$ cat src/rtl/pipeline_stall_ctrl_pkg.sv
// Shared types for the pipeline stall controller: stall causes, per-stage control word and its decode.
// Counter defaults are consumed only when STALL_PERF_CNT_EN is defined.
package pipeline_stall_ctrl_pkg;

   localparam int STALL_TIMEOUT_DEFAULT = 1024;
   localparam int CNT_W_DEFAULT         = 32;
   localparam int NUM_PERF              = 4;

   typedef enum logic [2:0] {
      SC_NONE,
      SC_DMISS,
      SC_FLUSH,
      SC_LOADUSE,
      SC_IMISS
   } stall_cause_e;

   typedef struct packed {
      logic pc_en;
      logic if_id_en;
      logic id_ex_en;
      logic ex_mem_en;
      logic mem_wb_en;
      logic if_id_bubble;
      logic id_ex_bubble;
      logic mem_wb_bubble;
   } stage_ctrl_t;

   localparam stage_ctrl_t CTRL_RUN     = stage_ctrl_t'(8'b11111_000);
   localparam stage_ctrl_t CTRL_DFRZ    = stage_ctrl_t'(8'b00001_001);
   localparam stage_ctrl_t CTRL_FLUSH   = stage_ctrl_t'(8'b11111_110);
   localparam stage_ctrl_t CTRL_LOADUSE = stage_ctrl_t'(8'b00111_010);
   localparam stage_ctrl_t CTRL_IFRZ    = stage_ctrl_t'(8'b01111_100);
   localparam stage_ctrl_t CTRL_RESET   = stage_ctrl_t'(8'b00000_111);

   function automatic stage_ctrl_t decode_cause(input stall_cause_e cause);
      stage_ctrl_t s;
      s = CTRL_RUN;
      case (cause)
         SC_DMISS:   s = CTRL_DFRZ;
         SC_FLUSH:   s = CTRL_FLUSH;
         SC_LOADUSE: s = CTRL_LOADUSE;
         SC_IMISS:   s = CTRL_IFRZ;
         default:    s = CTRL_RUN;
      endcase
      return s;
   endfunction

   // Flushes advance the pipeline, so only the three freeze causes feed the watchdog.
   function automatic logic is_stall(input stall_cause_e cause);
      return (cause == SC_DMISS) || (cause == SC_LOADUSE) || (cause == SC_IMISS);
   endfunction

endpackage

$ cat src/rtl/pipeline_stall_ctrl_if.sv
// Hazard/miss events in, per-stage enables and bubble strobes out.
// Perf counter outputs exist only when STALL_PERF_CNT_EN is defined.
interface pipeline_stall_ctrl_if
   import pipeline_stall_ctrl_pkg::*;
`ifdef STALL_PERF_CNT_EN
   #(parameter int CNT_W = CNT_W_DEFAULT)
`endif
   ();

   logic load_use_stall;
   logic branch_taken;
   logic icache_miss;
   logic icache_ready;
   logic dcache_miss;
   logic dcache_ready;

   logic pc_en;
   logic if_id_en;
   logic id_ex_en;
   logic ex_mem_en;
   logic mem_wb_en;
   logic if_id_bubble;
   logic id_ex_bubble;
   logic mem_wb_bubble;
   logic stall_timeout;

`ifdef STALL_PERF_CNT_EN
   logic [CNT_W-1:0] perf_dstall;
   logic [CNT_W-1:0] perf_istall;
   logic [CNT_W-1:0] perf_lu_stall;
   logic [CNT_W-1:0] perf_flush;

   modport master (
      output load_use_stall, branch_taken, icache_miss, icache_ready, dcache_miss, dcache_ready,
      input  pc_en, if_id_en, id_ex_en, ex_mem_en, mem_wb_en,
      input  if_id_bubble, id_ex_bubble, mem_wb_bubble, stall_timeout,
      input  perf_dstall, perf_istall, perf_lu_stall, perf_flush
   );
   modport slave (
      input  load_use_stall, branch_taken, icache_miss, icache_ready, dcache_miss, dcache_ready,
      output pc_en, if_id_en, id_ex_en, ex_mem_en, mem_wb_en,
      output if_id_bubble, id_ex_bubble, mem_wb_bubble, stall_timeout,
      output perf_dstall, perf_istall, perf_lu_stall, perf_flush
   );
`else
   modport master (
      output load_use_stall, branch_taken, icache_miss, icache_ready, dcache_miss, dcache_ready,
      input  pc_en, if_id_en, id_ex_en, ex_mem_en, mem_wb_en,
      input  if_id_bubble, id_ex_bubble, mem_wb_bubble, stall_timeout
   );
   modport slave (
      input  load_use_stall, branch_taken, icache_miss, icache_ready, dcache_miss, dcache_ready,
      output pc_en, if_id_en, id_ex_en, ex_mem_en, mem_wb_en,
      output if_id_bubble, id_ex_bubble, mem_wb_bubble, stall_timeout
   );
`endif

endinterface

$ cat src/rtl/pipeline_stall_ctrl_perf.sv
// Free-running wrap-around cycle counter for one stall cause.
// Compiled only when STALL_PERF_CNT_EN is defined.
`ifdef STALL_PERF_CNT_EN
module stall_perf_counter #(
   parameter int CNT_W = 32
) (
   input  logic             clk,
   input  logic             rst_n,
   input  logic             inc,
   output logic [CNT_W-1:0] count
);

   logic [CNT_W-1:0] count_reg;

   always_ff @(posedge clk or negedge rst_n) begin
      if (!rst_n) begin
         count_reg <= '0;
      end else if (inc) begin
         count_reg <= count_reg + CNT_W'(1);
      end
   end

   assign count = count_reg;

endmodule
`endif

$ cat src/rtl/pipeline_stall_ctrl.sv
// Resolves D$/I$ miss waits, branch flushes and load-use stalls into per-stage enables/bubbles
// with a sticky stall watchdog. Define STALL_PERF_CNT_EN to add per-cause cycle counters.
module pipeline_stall_ctrl
   import pipeline_stall_ctrl_pkg::*;
#(
   parameter int STALL_TIMEOUT = STALL_TIMEOUT_DEFAULT
`ifdef STALL_PERF_CNT_EN
   , parameter int CNT_W = CNT_W_DEFAULT
`endif
) (
   input logic                  clk,
   input logic                  rst_n,
   pipeline_stall_ctrl_if.slave bus
);

   localparam int SC_W = $clog2(STALL_TIMEOUT + 1);

   logic            d_wait_reg, d_wait_next;
   logic            i_wait_reg, i_wait_next;
   logic [SC_W-1:0] stall_cnt_reg, stall_cnt_next;
   logic            stall_timeout_reg, stall_timeout_next;
   logic            d_frz, i_frz;
   stall_cause_e    cause;
   stage_ctrl_t     ctrl;

   // A miss freezes in its pulse cycle; the ready cycle itself already runs.
   always_comb begin
      d_frz = bus.dcache_miss | (d_wait_reg & ~bus.dcache_ready);
      i_frz = bus.icache_miss | (i_wait_reg & ~bus.icache_ready);
      cause = SC_NONE;
      if (d_frz) begin
         cause = SC_DMISS;
      end else if (bus.branch_taken) begin
         cause = SC_FLUSH;
      end else if (bus.load_use_stall) begin
         cause = SC_LOADUSE;
      end else if (i_frz) begin
         cause = SC_IMISS;
      end
   end

   // A winning redirect abandons any outstanding fetch, so it drops i_wait as well.
   always_comb begin
      d_wait_next = bus.dcache_ready ? 1'b0 : (bus.dcache_miss | d_wait_reg);
      i_wait_next = (bus.icache_ready || (cause == SC_FLUSH)) ? 1'b0
                                                              : (bus.icache_miss | i_wait_reg);
      stall_cnt_next = '0;
      if (is_stall(cause)) begin
         if (stall_cnt_reg == SC_W'(STALL_TIMEOUT)) begin
            stall_cnt_next = stall_cnt_reg;
         end else begin
            stall_cnt_next = stall_cnt_reg + SC_W'(1);
         end
      end
      stall_timeout_next = stall_timeout_reg | (stall_cnt_next == SC_W'(STALL_TIMEOUT));
   end

   always_ff @(posedge clk or negedge rst_n) begin
      if (!rst_n) begin
         d_wait_reg        <= 1'b0;
         i_wait_reg        <= 1'b0;
         stall_cnt_reg     <= '0;
         stall_timeout_reg <= 1'b0;
      end else begin
         d_wait_reg        <= d_wait_next;
         i_wait_reg        <= i_wait_next;
         stall_cnt_reg     <= stall_cnt_next;
         stall_timeout_reg <= stall_timeout_next;
      end
   end

   // Reset forces every stage into hold-and-bubble regardless of the inputs.
   always_comb begin
      ctrl = CTRL_RESET;
      if (rst_n) begin
         ctrl = decode_cause(cause);
      end
   end

   assign bus.pc_en         = ctrl.pc_en;
   assign bus.if_id_en      = ctrl.if_id_en;
   assign bus.id_ex_en      = ctrl.id_ex_en;
   assign bus.ex_mem_en     = ctrl.ex_mem_en;
   assign bus.mem_wb_en     = ctrl.mem_wb_en;
   assign bus.if_id_bubble  = ctrl.if_id_bubble;
   assign bus.id_ex_bubble  = ctrl.id_ex_bubble;
   assign bus.mem_wb_bubble = ctrl.mem_wb_bubble;
   assign bus.stall_timeout = stall_timeout_reg;

`ifdef STALL_PERF_CNT_EN
   logic [CNT_W-1:0] perf_cnt [NUM_PERF];

   // Counter gi tracks cause gi+1 (DMISS, FLUSH, LOADUSE, IMISS).
   for (genvar gi = 0; gi < NUM_PERF; gi++) begin : g_perf
      stall_perf_counter #(.CNT_W(CNT_W)) u_cnt (
         .clk   (clk),
         .rst_n (rst_n),
         .inc   (cause == stall_cause_e'(3'(gi + 1))),
         .count (perf_cnt[gi])
      );
   end

   assign bus.perf_dstall   = perf_cnt[0];
   assign bus.perf_flush    = perf_cnt[1];
   assign bus.perf_lu_stall = perf_cnt[2];
   assign bus.perf_istall   = perf_cnt[3];
`endif

endmodule
$ cat src/flat_wrapper.sv
// flat-port wrapper written by rule: the top's interface ports become plain ports
module pipeline_stall_ctrl_flat import pipeline_stall_ctrl_pkg::*;
#(
   parameter int STALL_TIMEOUT = STALL_TIMEOUT_DEFAULT

)
  (clk, rst_n, bus_load_use_stall, bus_branch_taken, bus_icache_miss, bus_icache_ready, bus_dcache_miss, bus_dcache_ready, bus_pc_en, bus_if_id_en, bus_id_ex_en, bus_ex_mem_en, bus_mem_wb_en, bus_if_id_bubble, bus_id_ex_bubble, bus_mem_wb_bubble, bus_stall_timeout);
  pipeline_stall_ctrl_if bus_i ();
  input logic clk;
  input logic rst_n;
  input wire logic [$bits(bus_i.load_use_stall)-1:0] bus_load_use_stall;
  input wire logic [$bits(bus_i.branch_taken)-1:0] bus_branch_taken;
  input wire logic [$bits(bus_i.icache_miss)-1:0] bus_icache_miss;
  input wire logic [$bits(bus_i.icache_ready)-1:0] bus_icache_ready;
  input wire logic [$bits(bus_i.dcache_miss)-1:0] bus_dcache_miss;
  input wire logic [$bits(bus_i.dcache_ready)-1:0] bus_dcache_ready;
  output wire logic [$bits(bus_i.pc_en)-1:0] bus_pc_en;
  output wire logic [$bits(bus_i.if_id_en)-1:0] bus_if_id_en;
  output wire logic [$bits(bus_i.id_ex_en)-1:0] bus_id_ex_en;
  output wire logic [$bits(bus_i.ex_mem_en)-1:0] bus_ex_mem_en;
  output wire logic [$bits(bus_i.mem_wb_en)-1:0] bus_mem_wb_en;
  output wire logic [$bits(bus_i.if_id_bubble)-1:0] bus_if_id_bubble;
  output wire logic [$bits(bus_i.id_ex_bubble)-1:0] bus_id_ex_bubble;
  output wire logic [$bits(bus_i.mem_wb_bubble)-1:0] bus_mem_wb_bubble;
  output wire logic [$bits(bus_i.stall_timeout)-1:0] bus_stall_timeout;
  assign bus_i.load_use_stall = bus_load_use_stall;
  assign bus_i.branch_taken = bus_branch_taken;
  assign bus_i.icache_miss = bus_icache_miss;
  assign bus_i.icache_ready = bus_icache_ready;
  assign bus_i.dcache_miss = bus_dcache_miss;
  assign bus_i.dcache_ready = bus_dcache_ready;
  assign bus_pc_en = bus_i.pc_en;
  assign bus_if_id_en = bus_i.if_id_en;
  assign bus_id_ex_en = bus_i.id_ex_en;
  assign bus_ex_mem_en = bus_i.ex_mem_en;
  assign bus_mem_wb_en = bus_i.mem_wb_en;
  assign bus_if_id_bubble = bus_i.if_id_bubble;
  assign bus_id_ex_bubble = bus_i.id_ex_bubble;
  assign bus_mem_wb_bubble = bus_i.mem_wb_bubble;
  assign bus_stall_timeout = bus_i.stall_timeout;
  pipeline_stall_ctrl #(.STALL_TIMEOUT(STALL_TIMEOUT)) u_core (.clk(clk), .rst_n(rst_n), .bus(bus_i));
endmodule
$ cat config.mk
export PLATFORM = ihp-sg13g2
export DESIGN_NAME = pipeline_stall_ctrl_flat
export DESIGN_NICKNAME = d
export VERILOG_FILES = /design/src/rtl/pipeline_stall_ctrl_pkg.sv /design/src/rtl/pipeline_stall_ctrl_if.sv /design/src/rtl/pipeline_stall_ctrl_perf.sv /design/src/rtl/pipeline_stall_ctrl.sv /design/src/flat_wrapper.sv
export SDC_FILE = /design/constraint.sdc
export NUM_CORES = 1
export LEC_CHECK = 0
export BUFFER_PORTS_ARGS = -buffer_cell sg13g2_buf_2
export CORE_AREA = 25 25 88 91
export DETAILED_ROUTE_END_ITERATION = 10
export DIE_AREA = 0 0 113 116
export SLEW_MARGIN = 20
export SYNTH_ARGS = -nofsm -noshare
export SYNTH_HDL_FRONTEND = slang
export SYNTH_HIERARCHICAL = 1
export SYNTH_SLANG_ARGS = --single-unit
$ cat constraint.sdc
create_clock -name clk -period 1.4 [get_ports clk]
set_input_delay 0.21 -clock clk [delete_from_list [all_inputs] [get_ports clk]]
set_output_delay 0.21 -clock clk [all_outputs]
set_load 0.005 [all_outputs]
# Word-level counts from Yosys, hierarchy flattened
# Index checks and enable logic that the tools add are counted.
# op_classes
add_sub_neg,1
n_mul,0
n_div,0
order_cmp,0
eq_ne,6
shifts,0
muxes,10
n_bitwise,9
n_reduce_logical,3
# op_table
cell,n
8-bit one-hot mux with 4 select lines,1
11-bit equality test (second input constant),2
11-bit two-way mux,2
3-bit two-way mux,4
11-bit by 1-bit adder with 11-bit output (second input constant),1
8-bit two-way mux,1
3-bit by 2-bit equality test with 1-bit output (second input constant),2
1-bit OR,5
3-bit by 1-bit equality test with 1-bit output (second input constant),1
3-bit equality test (second input constant),1
1-bit logical OR,3
1-bit bitwise AND,2
1-bit two-way mux,2
1-bit NOT,2
# word_totals
register_bits,14
latch_bits,0
ramBits,0
rom_bits,0
input_bits,8
out_inout_bits,9
wordCells,33
memories,0

# Logic depth before layout (Yosys ltp)
# Gate-level depths: netlist of run 1.
# logic_depth
word_depth,13
mapped_depth,7
depth_no_buf,5

# Worst setup path after synthesis of run 1
# OpenSTA, ideal clock, no wires.
# synth_timing
path_type,reg-to-reg
from,register u_core.stall_cnt_reg[1]
to,"register u_core.stall_timeout_reg, in the netlist u_core/bus.stall_timeout"
arrival_time_ns,0.944
required_ns,1.283
path_slack_ns,0.339
path_stages_with_launch,8
period_less_slack_ns,1.061
path_cell_list,dfrbpq_1 -> and4_1 -> buf_8 -> and2_1 -> buf_8 -> mux2_1 -> nor3_2 -> a21o_1
# synth_between
elab_chain_len,5
word_cells_on_any_way,6
cone_classes,add/sub (1); eq/ne (2); mux (2); bitwise (1)
# synth_lines
item,line_no,rtl
start: declaration,pipeline_stall_ctrl.sv:20,"logic [SC_W-1:0] stall_cnt_reg, stall_cnt_next;"
start signal: assignment,pipeline_stall_ctrl.sv:67,stall_cnt_reg <= stall_cnt_next;
11-bit by 1-bit adder with 11-bit output or 11-bit equality test (tied branches),"pipeline_stall_ctrl.sv:52, pipeline_stall_ctrl.sv:49",
11-bit two-way mux *,pipeline_stall_ctrl.sv:49,if (stall_cnt_reg == SC_W'(STALL_TIMEOUT)) begin
11-bit two-way mux *,pipeline_stall_ctrl.sv:48,if (is_stall(cause)) begin
11-bit equality test *,pipeline_stall_ctrl.sv:55,stall_timeout_next = stall_timeout_reg | (stall_cnt_next == SC_W'(STALL_TIMEOUT));
1-bit OR *,pipeline_stall_ctrl.sv:55,
net u_core.stall_timeout_next,pipeline_stall_ctrl.sv:21,"logic stall_timeout_reg, stall_timeout_next;"
end signal: assignment,pipeline_stall_ctrl.sv:68,stall_timeout_reg <= stall_timeout_next;
end: declaration,pipeline_stall_ctrl.sv:21,
# Mark *: on every way through the listed nets, which the timed path passes. The rest lies on a longest branch.

# Worst setup path in the final report of run 1
# layout_timing
from,register u_core.d_wait_reg
to,output port bus_pc_en
# layout_between
elab_chain_len,6
word_cells_on_any_way,9
cone_classes,eq/ne (4); mux (3); bitwise (2)
# layout_lines
item,line_no,rtl
start: declaration,pipeline_stall_ctrl.sv:18,"logic d_wait_reg, d_wait_next;"
start signal: assignment,pipeline_stall_ctrl.sv:65,d_wait_reg <= d_wait_next;
1-bit bitwise AND *,pipeline_stall_ctrl.sv:28,d_frz = bus.dcache_miss | (d_wait_reg & ~bus.dcache_ready);
1-bit OR *,pipeline_stall_ctrl.sv:28,
3-bit two-way mux *,pipeline_stall_ctrl.sv:31,if (d_frz) begin
3-bit equality test (tied with other cells),pipeline_stall_ctrl_pkg.sv:38,case (cause)
8-bit one-hot mux with 4 select lines *,pipeline_stall_ctrl_pkg.sv:38,
8-bit two-way mux *,pipeline_stall_ctrl.sv:75,if (rst_n) begin
end: declaration,flat_wrapper.sv:17,output wire logic [$bits(bus_i.pc_en)-1:0] bus_pc_en;
# Every way passes the cells marked *; elsewhere a longest branch is shown, timed or not.

==> PnR_summary.wiki, run 1 <==
{| class="wikitable"
! Metric !! Value
|-
| Status || completed
|-
| Buffer cell driving the clock tree root || sg13g2_buf_2
|-
| Setup repair after global routing missed its margin || false
|-
| Maximum clock frequency || 805.6 MHz
|-
| Post-Route Skew || roughly 0.0018 ns
|-
| Number of nets produced by synthesis || 95
|-
| Worst skew pair latency || 0.18 ns
|-
| Yosys Warn Count || 4
|-
| CTS tree || built
|-
| Layout overhead on the synthesized area || 9.482%
|-
| Startpoint of the worst setup timing path || u_core/d_wait_reg$_DFF_PN0_
|-
| DP Wirelength || between 2000 and 2500 um
|-
| Pin count of the biggest net entering global routing || 9
|-
| Antenna violations before repair || 0
|-
| First-pass GRT wire length || 3895 um
|-
| Die outline height || 116 um
|-
| Tapcells inserted || 0
|-
| End of the worst register-to-register path || u_core/bus.stall_timeout$_DFF_PN0_
|-
| Worst Reg-to-Reg Cells || 5
|-
| Flops & latches, synth || 14
|-
| Gr usage total || 0.02763
|-
| Final nets || 115
|-
| Required time worst endpoint || 1.19 ns
|-
| Clk buf depth || 2
|-
| Metal2 track utilization from global routing || 0.07173
|-
| Port Buf Inserts || 16
|-
| Start of the worst register-to-register path || u_core/stall_cnt_reg[1]$_DFF_PN0_
|-
| Final critical delay including setup and external delays || about 1.2 ns
|-
| Routability Congestion || 0.5228
|-
| I/O pins || 17
|-
| Flip-flop count of the largest register, all copies and words added || 11
|-
| Most frequent standard cell in the layout excluding fill and tap cells || sg13g2_buf_2
|-
| Total clock buffers created by CTS || 3
|-
| Reg2reg setup slack || between 0.2 and 0.25 ns
|-
| Fraction of final layout cells with drive strength greater than 1 || 0.2190
|-
| Die boundary width || 113 um
|-
| Total power density per cell area || 554.5 nW/um^2
|-
| Antenna Violating Nets Remaining || 0
|-
| Cell count after synthesis || 87
|-
| Post-CTS repair timing setup buffer count || 0
|-
| Number of failing hold endpoints at the final stage || 0
|-
| Finish-stage setup viols || 0
|-
| Initial DRT Pass Iterations || 4
|-
| Max incr delay on CP || approximately 0.21 ns
|-
| Critical path data arrival time || 1.03 ns
|-
| Grt total ovfl || 0
|-
| Crit path max-delay cell type || sg13g2_and2_2
|-
| Vias per cell || a little under 6
|-
| Starting utilization of the core area || 0.3579
|-
| Max-slew violations || 0
|-
| Post-Syn Area || ~1400 sq um
|-
| Critical path endpoint || bus_pc_en
|-
| Worst-margin pin slew || 0.2338 ns
|-
| Synth unique cells || 23
|-
| Layer with the highest usage after global routing || Metal2
|-
| Placement Rows || 17
|-
| Total Die Area || 13110 sq um
|-
| Number of clock sinks || 14
|-
| Static power due to leakage || 155.9 nW
|-
| Max-fanout violation count || 0
|-
| Grt Metal3 use || 0.04171
|-
| Area of the core region || 4010 sq um
|-
| CP endpoint kind || output port
|-
| Overall via count from detail_route || between 600 and 700
|-
| Average routed wire per standard cell || 23.95 um
|-
| Wirelength, routed || 2515 um
|-
| Portion of the post-synthesis area used by sequential elements || 0.4779
|-
| Min-delay worst type || in2reg
|-
| Worst setup SP type || register
|-
| DRC violations left || 0
|-
| Total Neg Setup Slack || 0 ns
|-
| Highest ir drop seen on vdd || about 5.2 mV
|-
| Max-slew headroom || 0.9068
|-
| Critical path peak fanout || 7
|-
| Vias in the first global route || approximately 610
|-
| Number of non-filler instances in the completed layout || 105
|-
| Antenna fix cells || 0
|-
| CP cell instances || nor2b_1, nor3_1, and2_2, and2_1, buf_2
|-
| Average cell area after synthesis || roughly 16 sq um
|-
| 1st-iter DRT viols || 48
|-
| Htree depth || 1
|-
| Global routing usage on Metal4 || 0
|-
| Critical path class || reg2out
|-
| Share of the clock period used by the worst path || 0.8866
|-
| # Max-Cap Violations || 0
|-
| Register clock-pin slew on the reported worst setup and hold paths || 0.08 ns
|-
| Number of cells after detailed placement || 102
|-
| Most frequent cells in the layout || sg13g2_buf_2, sg13g2_nor2_1, sg13g2_dfrbpq_1
|}
==> cell usage after synthesis, drive strengths merged <==
cell,count,share of area
nor2,15,0.076
dfrbpq,14,0.48
xnor2,6,0.061
buf,5,0.048
inv,5,0.019
nand2,5,0.025
nor2b,5,0.032
nor3,5,0.042
xor2,5,0.051
and2,4,0.025
nand3,4,0.025
o21ai,4,0.025
a221oi,2,0.020
a21o,1,0.0088
a21oi,1,0.0063
and3,1,0.0088
and4,1,0.010
mux2,1,0.013
nand4,1,0.0076
or3,1,0.0088
or4,1,0.010
==> repair_timing <==
item / CTS / global route
hold buffers: 0 / 0
gates resized for setup: 0 / 1
setup endpoints to repair: 0 / 1
==> critical path, delay by kind of cell, from the launching register on <==
kind / cells / cell delay (ns)
and+or+nand+nor: 4 / 0.58
buffers and inverters: 1 / 0.08
DFF: 1 / 0.20
==> metrics by stage <==
step	cell area (sq um)	setup slack [ns]	util	power [W]	hold slack, ns
floorplan	1435	0.3388	-	0.0007116	0.2659
global placement	1542	0.1901	0.3846	0.0007556	0.2748
detailed placement	1542	0.2152	0.3846	0.0007598	0.2813
CTS	1569	0.1030	0.3914	0.0008780	0.1378
global route	1571	0.03828	0.3919	0.0009090	0.1253
finish	1571	0.1587	0.3919	0.0008713	0.1471
==> layer usage <==
metal   vias to the layer above  wire (um)
Metal2                      282       1241
Metal4                        0         63
Metal1                      332          -
Metal5                        -          0
Metal3                       12       1210
==> how the worst min path moves through the flow <==
stage / from / end / slack, ns / depth (start not counted)
finish: bus_dcache_ready / u_core/d_wait_reg$_DFF_PN0_ / 0.15 / 2
global placement: u_core/bus.stall_timeout$_DFF_PN0_ / u_core/bus.stall_timeout$_DFF_PN0_ / 0.27 / 1
global route: bus_dcache_ready / u_core/d_wait_reg$_DFF_PN0_ / 0.13 / 2
CTS: bus_dcache_ready / u_core/d_wait_reg$_DFF_PN0_ / 0.14 / 2
floorplan: bus_dcache_ready / u_core/d_wait_reg$_DFF_PN0_ / 0.27 / 1
detailed placement: u_core/bus.stall_timeout$_DFF_PN0_ / u_core/bus.stall_timeout$_DFF_PN0_ / 0.28 / 1
==> final cells by class <==
cell class / count / area [sq um]
Clock buffer: 3 / 27.22
Timing Repair Buffer: 20 / 176.0
Sequential cell: 14 / 685.8
Fill cell: 270 / 2439
Multi-Input combinational cell: 63 / 655.0
Inverter: 5 / 27.22
==> cell families (layout without fill, tap and decap cells) <==
group	count (synthesis)	in the layout	share of synthesized area
XOR/XNOR	11	11	0.1113
buffers and inverters	10	28	0.06700
multiplexers	1	1	0.01264
AND/OR/NAND/NOR	43	43	0.2705
AO/OA/AOI/OAI	8	8	0.06068
flip-flops	14	14	0.4779
==> where the power goes <==
| part | internal [W] | switching [W] | total [W] |
|---|---|---|---|
| clock network | 0.0000433 | 0.0000808 | 0.000124 |
| registers | 0.000597 | 0.0000296 | 0.000626 |
| logic | 0.0000609 | 0.0000598 | 0.000121 |
Note: power is estimated with default switching activity, not from simulation.
==> run 2: changes to the inputs <==
- ABC_AREA: not set -> 1
==> run 2 against run 1 <==
Non-clock buffer count increased by 2. Sequential power is 5.0% lower. Die area is the same. Design area is 5.8% higher. Maximum frequency is 5.0% lower. Clock-buffer cell count stayed put. Critical path type is now reg2reg.
==> PnR_summary.wiki, run 2 <==
{| class="wikitable"
! Metric !! Value
|-
| Pre-CTS setup slack || 0.1196 ns (-0.09562 ns)
|-
| Max-fanout violation count || 0 (unchanged)
|-
| Tapcells inserted || 0 (unchanged)
|-
| Grt total ovfl || 0 (unchanged)
|-
| Number of failing hold endpoints at the final stage || 0 (unchanged)
|-
| Post-route cell area || 1662 sq um (+5.8%)
|-
| Post-Syn Area || 1461 sq um (+1.8%)
|-
| Post-Route Skew || 0.0006428 ns (-0.001155 ns)
|-
| Antenna fix cells || 0 (unchanged)
|-
| 1st-iter DRT viols || 50 (+4.2%)
|-
| DRC violations left || 0 (unchanged)
|-
| Initial DRT Pass Iterations || 4 (unchanged)
|-
| Wirelength, routed || 2669 um (+6.1%)
|-
| Number of hold-repair buffers added at the cts stage || 0 (unchanged)
|-
| Main synth FF type || sg13g2_dfrbpq_1
|-
| Finish-stage setup viols || 0 (unchanged)
|-
| Setup slack of the critical path after layout || 0.09396 ns (-0.06476 ns)
|-
| Buffer cell driving the clock tree root || sg13g2_buf_2
|-
| Area of the core region || 4010 sq um (unchanged)
|-
| Total power density per cell area || 511.2 nW/um^2 (-7.8%)
|-
| Status || completed
|-
| Die outline height || 116 um (unchanged)
|-
| Number of inserted filler cells in the final layout || 259 (-4.1%)
|-
| Fraction of final layout cells with drive strength greater than 1 || 0.2239 (+0.004833)
|-
| Total Neg Setup Slack || 0 ns (unchanged)
|-
| Worst setup SP type || register
|-
| Destination of the worst hold path || u_core/d_wait_reg$_DFF_PN0_
|-
| Number of non-filler instances in the completed layout || 134 (+28%)
|-
| Worst-margin pin slew || 0.2299 ns (-0.003844 ns)
|-
| Post-CTS repair timing setup buffer count || 0 (unchanged)
|-
| Pin count of the biggest net entering global routing || 9 (unchanged)
|-
| Critical path class || reg2reg
|-
| CTS tree || built
|-
| Portion of the post-synthesis area used by sequential elements || 0.4696 (-0.008311)
|-
| Area of placed instances || 1613 sq um (+4.6%)
|-
| Synth unique cells || 18 (-22%)
|-
| Port Buf Inserts || 16 (unchanged)
|-
| Placement Rows || 17 (unchanged)
|-
| Cell count after synthesis || 111 (+28%)
|-
| Static power due to leakage || 152.2 nW (-2.4%)
|-
| First-pass GRT wire length || 4341 um (+11%)
|-
| Number of nets produced by synthesis || 119 (+25%)
|-
| List of most frequent post-synthesis cells || sg13g2_nor2_1, sg13g2_nand2_1, sg13g2_inv_1
|-
| Worst min-delay path startpoint || bus_dcache_ready
|-
| Layout overhead on the synthesized area || 13.79%
|-
| Most area-hungry cell type in the Yosys netlist || sg13g2_dfrbpq_1
|-
| Required time worst endpoint || 1.47 ns (+0.28 ns)
|-
| Antenna Violating Nets Remaining || 0 (unchanged)
|-
| Yosys Warn Count || 4 (unchanged)
|-
| Worst Reg-to-Reg Cells || 12 (+7)
|-
| Number of cells after detailed placement || 128 (+25%)
|-
| Total Die Area || 13110 sq um (unchanged)
|-
| Max-slew headroom || 0.9083 (+0.001533)
|-
| Number of clock sinks || 14 (unchanged)
|-
| Dominant cell by count in the synthesized netlist || sg13g2_nor2_1
|-
| Average routed wire per standard cell || 19.92 um (-17%)
|-
| Vias in the first global route || 774 (+27%)
|-
| Flip-flop count of the largest register, all copies and words added || 11 (unchanged)
|-
| CP endpoint kind || register
|-
| Gr usage total || 0.03029 (+0.002661)
|-
| Max-slew violations || 0 (unchanged)
|-
| I/O pins || 17 (unchanged)
|-
| Hold_ws || 0.1433 ns (-0.003806 ns)
|-
| Final nets || 144 (+25%)
|-
| End of the worst register-to-register path || u_core/bus.stall_timeout$_DFF_PN0_
|-
| Vias per cell || 5.590 (-6.2%)
|-
| Htree depth || 1 (unchanged)
|-
| Resized Gates After CTS || 0 (unchanged)
|-
| Share of the clock period used by the worst path || 0.9329 (+0.04625)
|-
| # Max-Cap Violations || 0 (unchanged)
|-
| Most frequent cells in the layout || sg13g2_nor2_1, sg13g2_buf_2, sg13g2_nand2_1
|-
| Hold path depth || 2 (unchanged)
|-
| Maximum clock frequency || 765.7 MHz (-5.0%)
|-
| Routability Congestion || 0.5304 (+1.5%)
|-
| Antenna violations before repair || 0 (unchanged)
|-
| Area share of the largest cell type after synthesis || 0.4696 (-0.008311)
|-
| Average cell area after synthesis || 13.16 sq um (-20%)
|-
| Reg2reg setup slack || 0.09 ns (-0.15 ns)
|-
| Highest ir drop seen on vdd || 4.364 mV (-16%)
|-
| Final critical delay including setup and external delays || 1.306 ns (+0.06476 ns)
|-
| DP Wirelength || 2108 um (+3.8%)
|-
| Min-delay worst type || in2reg
|-
| Start of the worst register-to-register path || u_core/stall_cnt_reg[0]$_DFF_PN0_
|-
| Critical path peak fanout || 4 (-3)
|-
| Worst skew pair latency || 0.18 ns (about the same)
|-
| Total clock buffers created by CTS || 3 (unchanged)
|-
| Most frequent standard cell in the layout excluding fill and tap cells || sg13g2_nor2_1
|-
| Flops & latches, synth || 14 (unchanged)
|-
| Clk buf depth || 2 (unchanged)
|-
| Critical path data arrival time || 1.38 ns (+0.35 ns)
|-
| Overall via count from detail_route || 749 (+20%)
|-
| Die boundary width || 113 um (unchanged)
|-
| Startpoint of the worst setup timing path || u_core/stall_cnt_reg[0]$_DFF_PN0_
|-
| Top cells by area in the synthesized netlist || sg13g2_dfrbpq_1, sg13g2_nor2_1, sg13g2_nand2_1
|-
| Starting utilization of the core area || 0.3643 (+0.006335)
|-
| Register clock-pin slew on the reported worst setup and hold paths || 0.07 ns (about the same)
|}
-- run 2: cell count changes after synthesis, moves of 4 or more --
cell,before,now
sg13g2_nand2b_1,0,4
sg13g2_inv_1,5,16
sg13g2_nand2_1,5,19
sg13g2_xnor2_1,6,2
sg13g2_and2_1,4,0
sg13g2_nor2_1,15,24
sg13g2_xor2_1,5,0
sg13g2_inv_2,0,4
-- run 2: where the power goes --
group	total (W)	switching [W]	internal [W]
registers	0.000595	0.0000180	0.000577
logic	0.000132	0.0000764	0.0000560
clock network	0.000122	0.0000784	0.0000432
-- run 2: area by class of cell --
cell class	instances	area, sq um	share of cell area
Clock buffer	3	27.22	0.01638
Sequential cell	14	685.8	0.4127
Timing Repair Buffer	22	188.7	0.1135
Inverter	20	116.1	0.06987
Multi-Input combinational cell	75	644.1	0.3876
-- run 2: cell families after synthesis --
| kind of cell | synth area share |
|---|---|
| compound gates | 0.03478 |
| xor+xnor | 0.01988 |
| buf+inv | 0.08944 |
| flops | 0.4696 |
| simple gates | 0.3863 |
-- run 2: stage by stage --
| step | total power (W) | utilization |
|---|---|---|
| global placement | 0.0007398 | 0.4023 |
| detailed placement | 0.0007391 | 0.4023 |
| CTS | 0.0008537 | 0.4091 |
| global route | 0.0008902 | 0.4145 |
| finish | 0.0008496 | 0.4145 |
| floorplan | 0.0006945 | - |
-- run 2: routing by layer --
layer   GRT usage  vias to the layer above  routed length, um
Metal1          -                      398                  -
Metal2    0.06997                      329               1344
Metal3    0.05263                       20               1252
Metal4          0                        2                 64
Metal5          0                        -                  8
-- run 2: how the worst max path moves through the flow --
stage / cells after the start / end / slack, ns
6_report: 12 / u_core/bus.stall_timeout$_DFF_PN0_ / 0.09
2_1_floorplan: 10 / u_core/bus.stall_timeout$_DFF_PN0_ / 0.31
3_3_place_gp: 10 / u_core/bus.stall_timeout$_DFF_PN0_ / 0.15
5_1_grt: 12 / u_core/bus.stall_timeout$_DFF_PN0_ / -0.02
4_1_cts: 10 / u_core/bus.stall_timeout$_DFF_PN0_ / 0.08
3_5_place_dp: 10 / u_core/bus.stall_timeout$_DFF_PN0_ / 0.12
-- run 2: worst max-delay path, cell delays in order, from the launching register on --
cell	delay (ns)
sg13g2_dfrbpq_1	0.25
sg13g2_nand2_2	0.09
sg13g2_nor3_2	0.12
sg13g2_nand3_1	0.16
sg13g2_buf_1	0.12
sg13g2_nor2_2	0.08
sg13g2_nand2b_1	0.09
sg13g2_inv_2	0.03
sg13g2_nor2_1	0.07
sg13g2_nand2_1	0.05
sg13g2_nor2_1	0.06
sg13g2_nand2_1	0.05
sg13g2_nand2_1	0.03
==> run 3: changes to the inputs <==
- MAX_ROUTING_LAYER: not set -> Metal4
==> run 3 against run 2 <==
Routed wire length down 0.49%. Clock skew up 0.0010 ns. Clock-buffer cell count unchanged. Sequential share of layout area unchanged. Highest routed layer is now Metal4. Power about the same. Critical path type unchanged. Register-to-register slack about the same.
==> PnR_summary.wiki, run 3 (synthesis gave the netlist of run 2 again) <==
{| class="wikitable"
! Metric !! Value
|-
| Status || completed
|-
| Overall via count from detail_route || 746 (-0.40%)
|-
| Hold path depth || 2 (unchanged)
|-
| Maximum clock frequency || 767.0 MHz (+0.17%)
|-
| Number of inserted filler cells in the final layout || 259 (unchanged)
|-
| Register clock-pin slew on the reported worst setup and hold paths || 0.08 ns (about the same)
|-
| Post-Route Skew || 0.001681 ns (+0.001038 ns)
|-
| Total routed wire length on the Metal2 layer || 1323 um (-1.6%)
|-
| Placement Rows || 17 (unchanged)
|-
| Clk pwr share || 0.144 (about the same)
|-
| Logic gate share of total power || 0.155 (about the same)
|-
| Resized Gates After CTS || 0 (unchanged)
|-
| Net load switching power || 0.0001726 W (-0.15%)
|-
| Worst skew pair latency || 0.18 ns (about the same)
|-
| Max-slew headroom || 0.9070 (-0.001260)
|-
| Storage cell area || 685.8 sq um (unchanged)
|-
| Max-fanout violation count || 0 (unchanged)
|-
| Worst-margin pin slew || 0.2331 ns (+0.003160 ns)
|-
| CP endpoint kind || register
|-
| Die outline height || 116 um (unchanged)
|-
| Total Die Area || 13110 sq um (unchanged)
|-
| Tapcells inserted || 0 (unchanged)
|-
| Grt total ovfl || 0 (unchanged)
|-
| Share of the clock period used by the worst path || 0.9313 (-0.001626)
|-
| CTS tree || built
|-
| 1st-iter DRT viols || 60 (+20%)
|-
| Destination of the worst hold path || u_core/d_wait_reg$_DFF_PN0_
|-
| Port Buf Inserts || 16 (unchanged)
|-
| Antenna violations before repair || 0 (unchanged)
|-
| Starting utilization of the core area || 0.3643 (unchanged)
|-
| Average routed wire per standard cell || 19.82 um (-0.49%)
|-
| Pin count of the biggest net entering global routing || 9 (unchanged)
|-
| Final nets || 144 (unchanged)
|-
| Antenna Violating Nets Remaining || 0 (unchanged)
|-
| Vias in the first global route || 775 (+0.13%)
|-
| Finish-stage setup viols || 0 (unchanged)
|-
| Total design power || 0.0008493 W (about the same)
|-
| Metal4 wire length || 78 um (+22%)
|-
| Clk buf depth || 2 (unchanged)
|-
| Number of hold-repair buffers added at the cts stage || 0 (unchanged)
|-
| Highest ir drop seen on vdd || 4.365 mV (about the same)
|-
| Power Internal || 0.0006766 W (about the same)
|-
| End of the worst register-to-register path || u_core/bus.stall_timeout$_DFF_PN0_
|-
| Routability Congestion || 0.6639 (+25%)
|-
| Proportion of power drawn by flip-flops and latches || 0.701 (about the same)
|-
| Number of clock sinks || 14 (unchanged)
|-
| Most frequent standard cell in the layout excluding fill and tap cells || sg13g2_nor2_1
|-
| Reg2reg setup slack || 0.1 ns (about the same)
|-
| Max-slew violations || 0 (unchanged)
|-
| Critical path peak fanout || 4 (unchanged)
|-
| Proportion of total power due to net switching || 0.2032 (-0.0002301)
|-
| Die boundary width || 113 um (unchanged)
|-
| DRC violations left || 0 (unchanged)
|-
| Area of the core region || 4010 sq um (unchanged)
|-
| Initial DRT Pass Iterations || 4 (unchanged)
|-
| Start of the worst register-to-register path || u_core/stall_cnt_reg[0]$_DFF_PN0_
|-
| Post-route cell area || 1662 sq um (unchanged)
|-
| Layout overhead on the synthesized area || 13.79% (unchanged)
|-
| Required time worst endpoint || 1.47 ns (about the same)
|-
| Worst min-delay path startpoint || bus_dcache_ready
|-
| Vias per cell || 5.567 (-0.40%)
|-
| Most frequent cells in the layout || sg13g2_nor2_1, sg13g2_buf_2, sg13g2_nand2_1
|-
| Area of placed instances || 1613 sq um (unchanged)
|-
| Fraction of final layout cells with drive strength greater than 1 || 0.2239 (unchanged)
|-
| Worst setup SP type || register
|-
| Final critical delay including setup and external delays || 1.304 ns (-0.002276 ns)
|-
| Critical path data arrival time || 1.38 ns (about the same)
|-
| Total clock buffers created by CTS || 3 (unchanged)
|-
| Antenna fix cells || 0 (unchanged)
|-
| Flip-flop count of the largest register, all copies and words added || 11 (unchanged)
|-
| Static power due to leakage || 152.2 nW (unchanged)
|-
| Htree depth || 1 (unchanged)
|-
| Worst Reg-to-Reg Cells || 12 (unchanged)
|-
| Wirelength, routed || 2656 um (-0.49%)
|-
| Multi-input combinational cell area || 644.1 sq um (unchanged)
|-
| First-pass GRT wire length || 4341 um (unchanged)
|-
| Gr usage total || 0.04168 (+0.01139)
|-
| Total power density per cell area || 511.0 nW/um^2 (about the same)
|-
| Min-delay worst type || in2reg
|-
| I/O pins || 17 (unchanged)
|-
| # Max-Cap Violations || 0 (unchanged)
|-
| Number of failing hold endpoints at the final stage || 0 (unchanged)
|-
| Buffer cell driving the clock tree root || sg13g2_buf_2
|-
| Metal3 Wirelength || 1254 um (+0.16%)
|-
| DP Wirelength || 2108 um (unchanged)
|-
| Critical path class || reg2reg
|}
## run 3: cell type report
type,count,area share
clock buffer,3,0.01638
inverter,20,0.06987
multi-input combinational,75,0.3876
sequential,14,0.4127
timing repair buffer,22,0.1135
## run 3: timing repair
action | in CTS | in global routing
endpoints found under the hold margin | 0 | 0
setup endpoints to repair | 0 | 1
setup buffers | 0 | 3
## run 3: how the worst max path moves through the flow
stage	start	to	slack [ns]	cells past startpoint
CTS	u_core/stall_cnt_reg[0]$_DFF_PN0_	u_core/bus.stall_timeout$_DFF_PN0_	0.08	10
global route	u_core/stall_cnt_reg[0]$_DFF_PN0_	u_core/bus.stall_timeout$_DFF_PN0_	-0.02	12
global placement	u_core/stall_cnt_reg[0]$_DFF_PN0_	u_core/bus.stall_timeout$_DFF_PN0_	0.15	10
finish	u_core/stall_cnt_reg[0]$_DFF_PN0_	u_core/bus.stall_timeout$_DFF_PN0_	0.1	12
detailed placement	u_core/stall_cnt_reg[0]$_DFF_PN0_	u_core/bus.stall_timeout$_DFF_PN0_	0.12	10
floorplan	u_core/stall_cnt_reg[0]$_DFF_PN0_	u_core/bus.stall_timeout$_DFF_PN0_	0.31	10
## run 3: stage by stage
stage               TNS (ns)  setup WS [ns]  hold slack (ns)  cells  utilization
global placement           0         0.1525           0.2762    128       0.4023
global route        -0.02310       -0.02310           0.1302    134       0.4145
detailed placement         0         0.1196           0.2767    128       0.4023
floorplan                  0         0.3073           0.2659    111            -
finish                     0        0.09623           0.1410    134       0.4145
CTS                        0        0.08231           0.1373    131       0.4091
## run 3: worst max-delay path, cell delays in order (launching register included)
cell and delay, ns:
sg13g2_dfrbpq_1 0.24, sg13g2_nand2_2 0.09, sg13g2_nor3_2 0.12, sg13g2_nand3_1 0.16, sg13g2_buf_1 0.12, sg13g2_nor2_2 0.08, sg13g2_nand2b_1 0.09, sg13g2_inv_2 0.03
sg13g2_nor2_1 0.07, sg13g2_nand2_1 0.05, sg13g2_nor2_1 0.06, sg13g2_nand2_1 0.05, sg13g2_nand2_1 0.03
## run 3: metal layers
layer   track usage  share of wire
Metal2      0.06927           0.50
Metal3      0.05291           0.47
Metal4            0          0.029
Metal5            -              0
## run 3: power groups by stage
stage / Sequential (W) / Clock (W) / Combinational, W
after floorplan: 0.000604 / 0 / 0.0000910
after global placement: 0.000606 / 0 / 0.000133
after detailed placement: 0.000606 / 0 / 0.000133
after CTS: 0.000595 / 0.000125 / 0.000134
after global routing: 0.000597 / 0.000138 / 0.000156
final: 0.000595 / 0.000122 / 0.000132
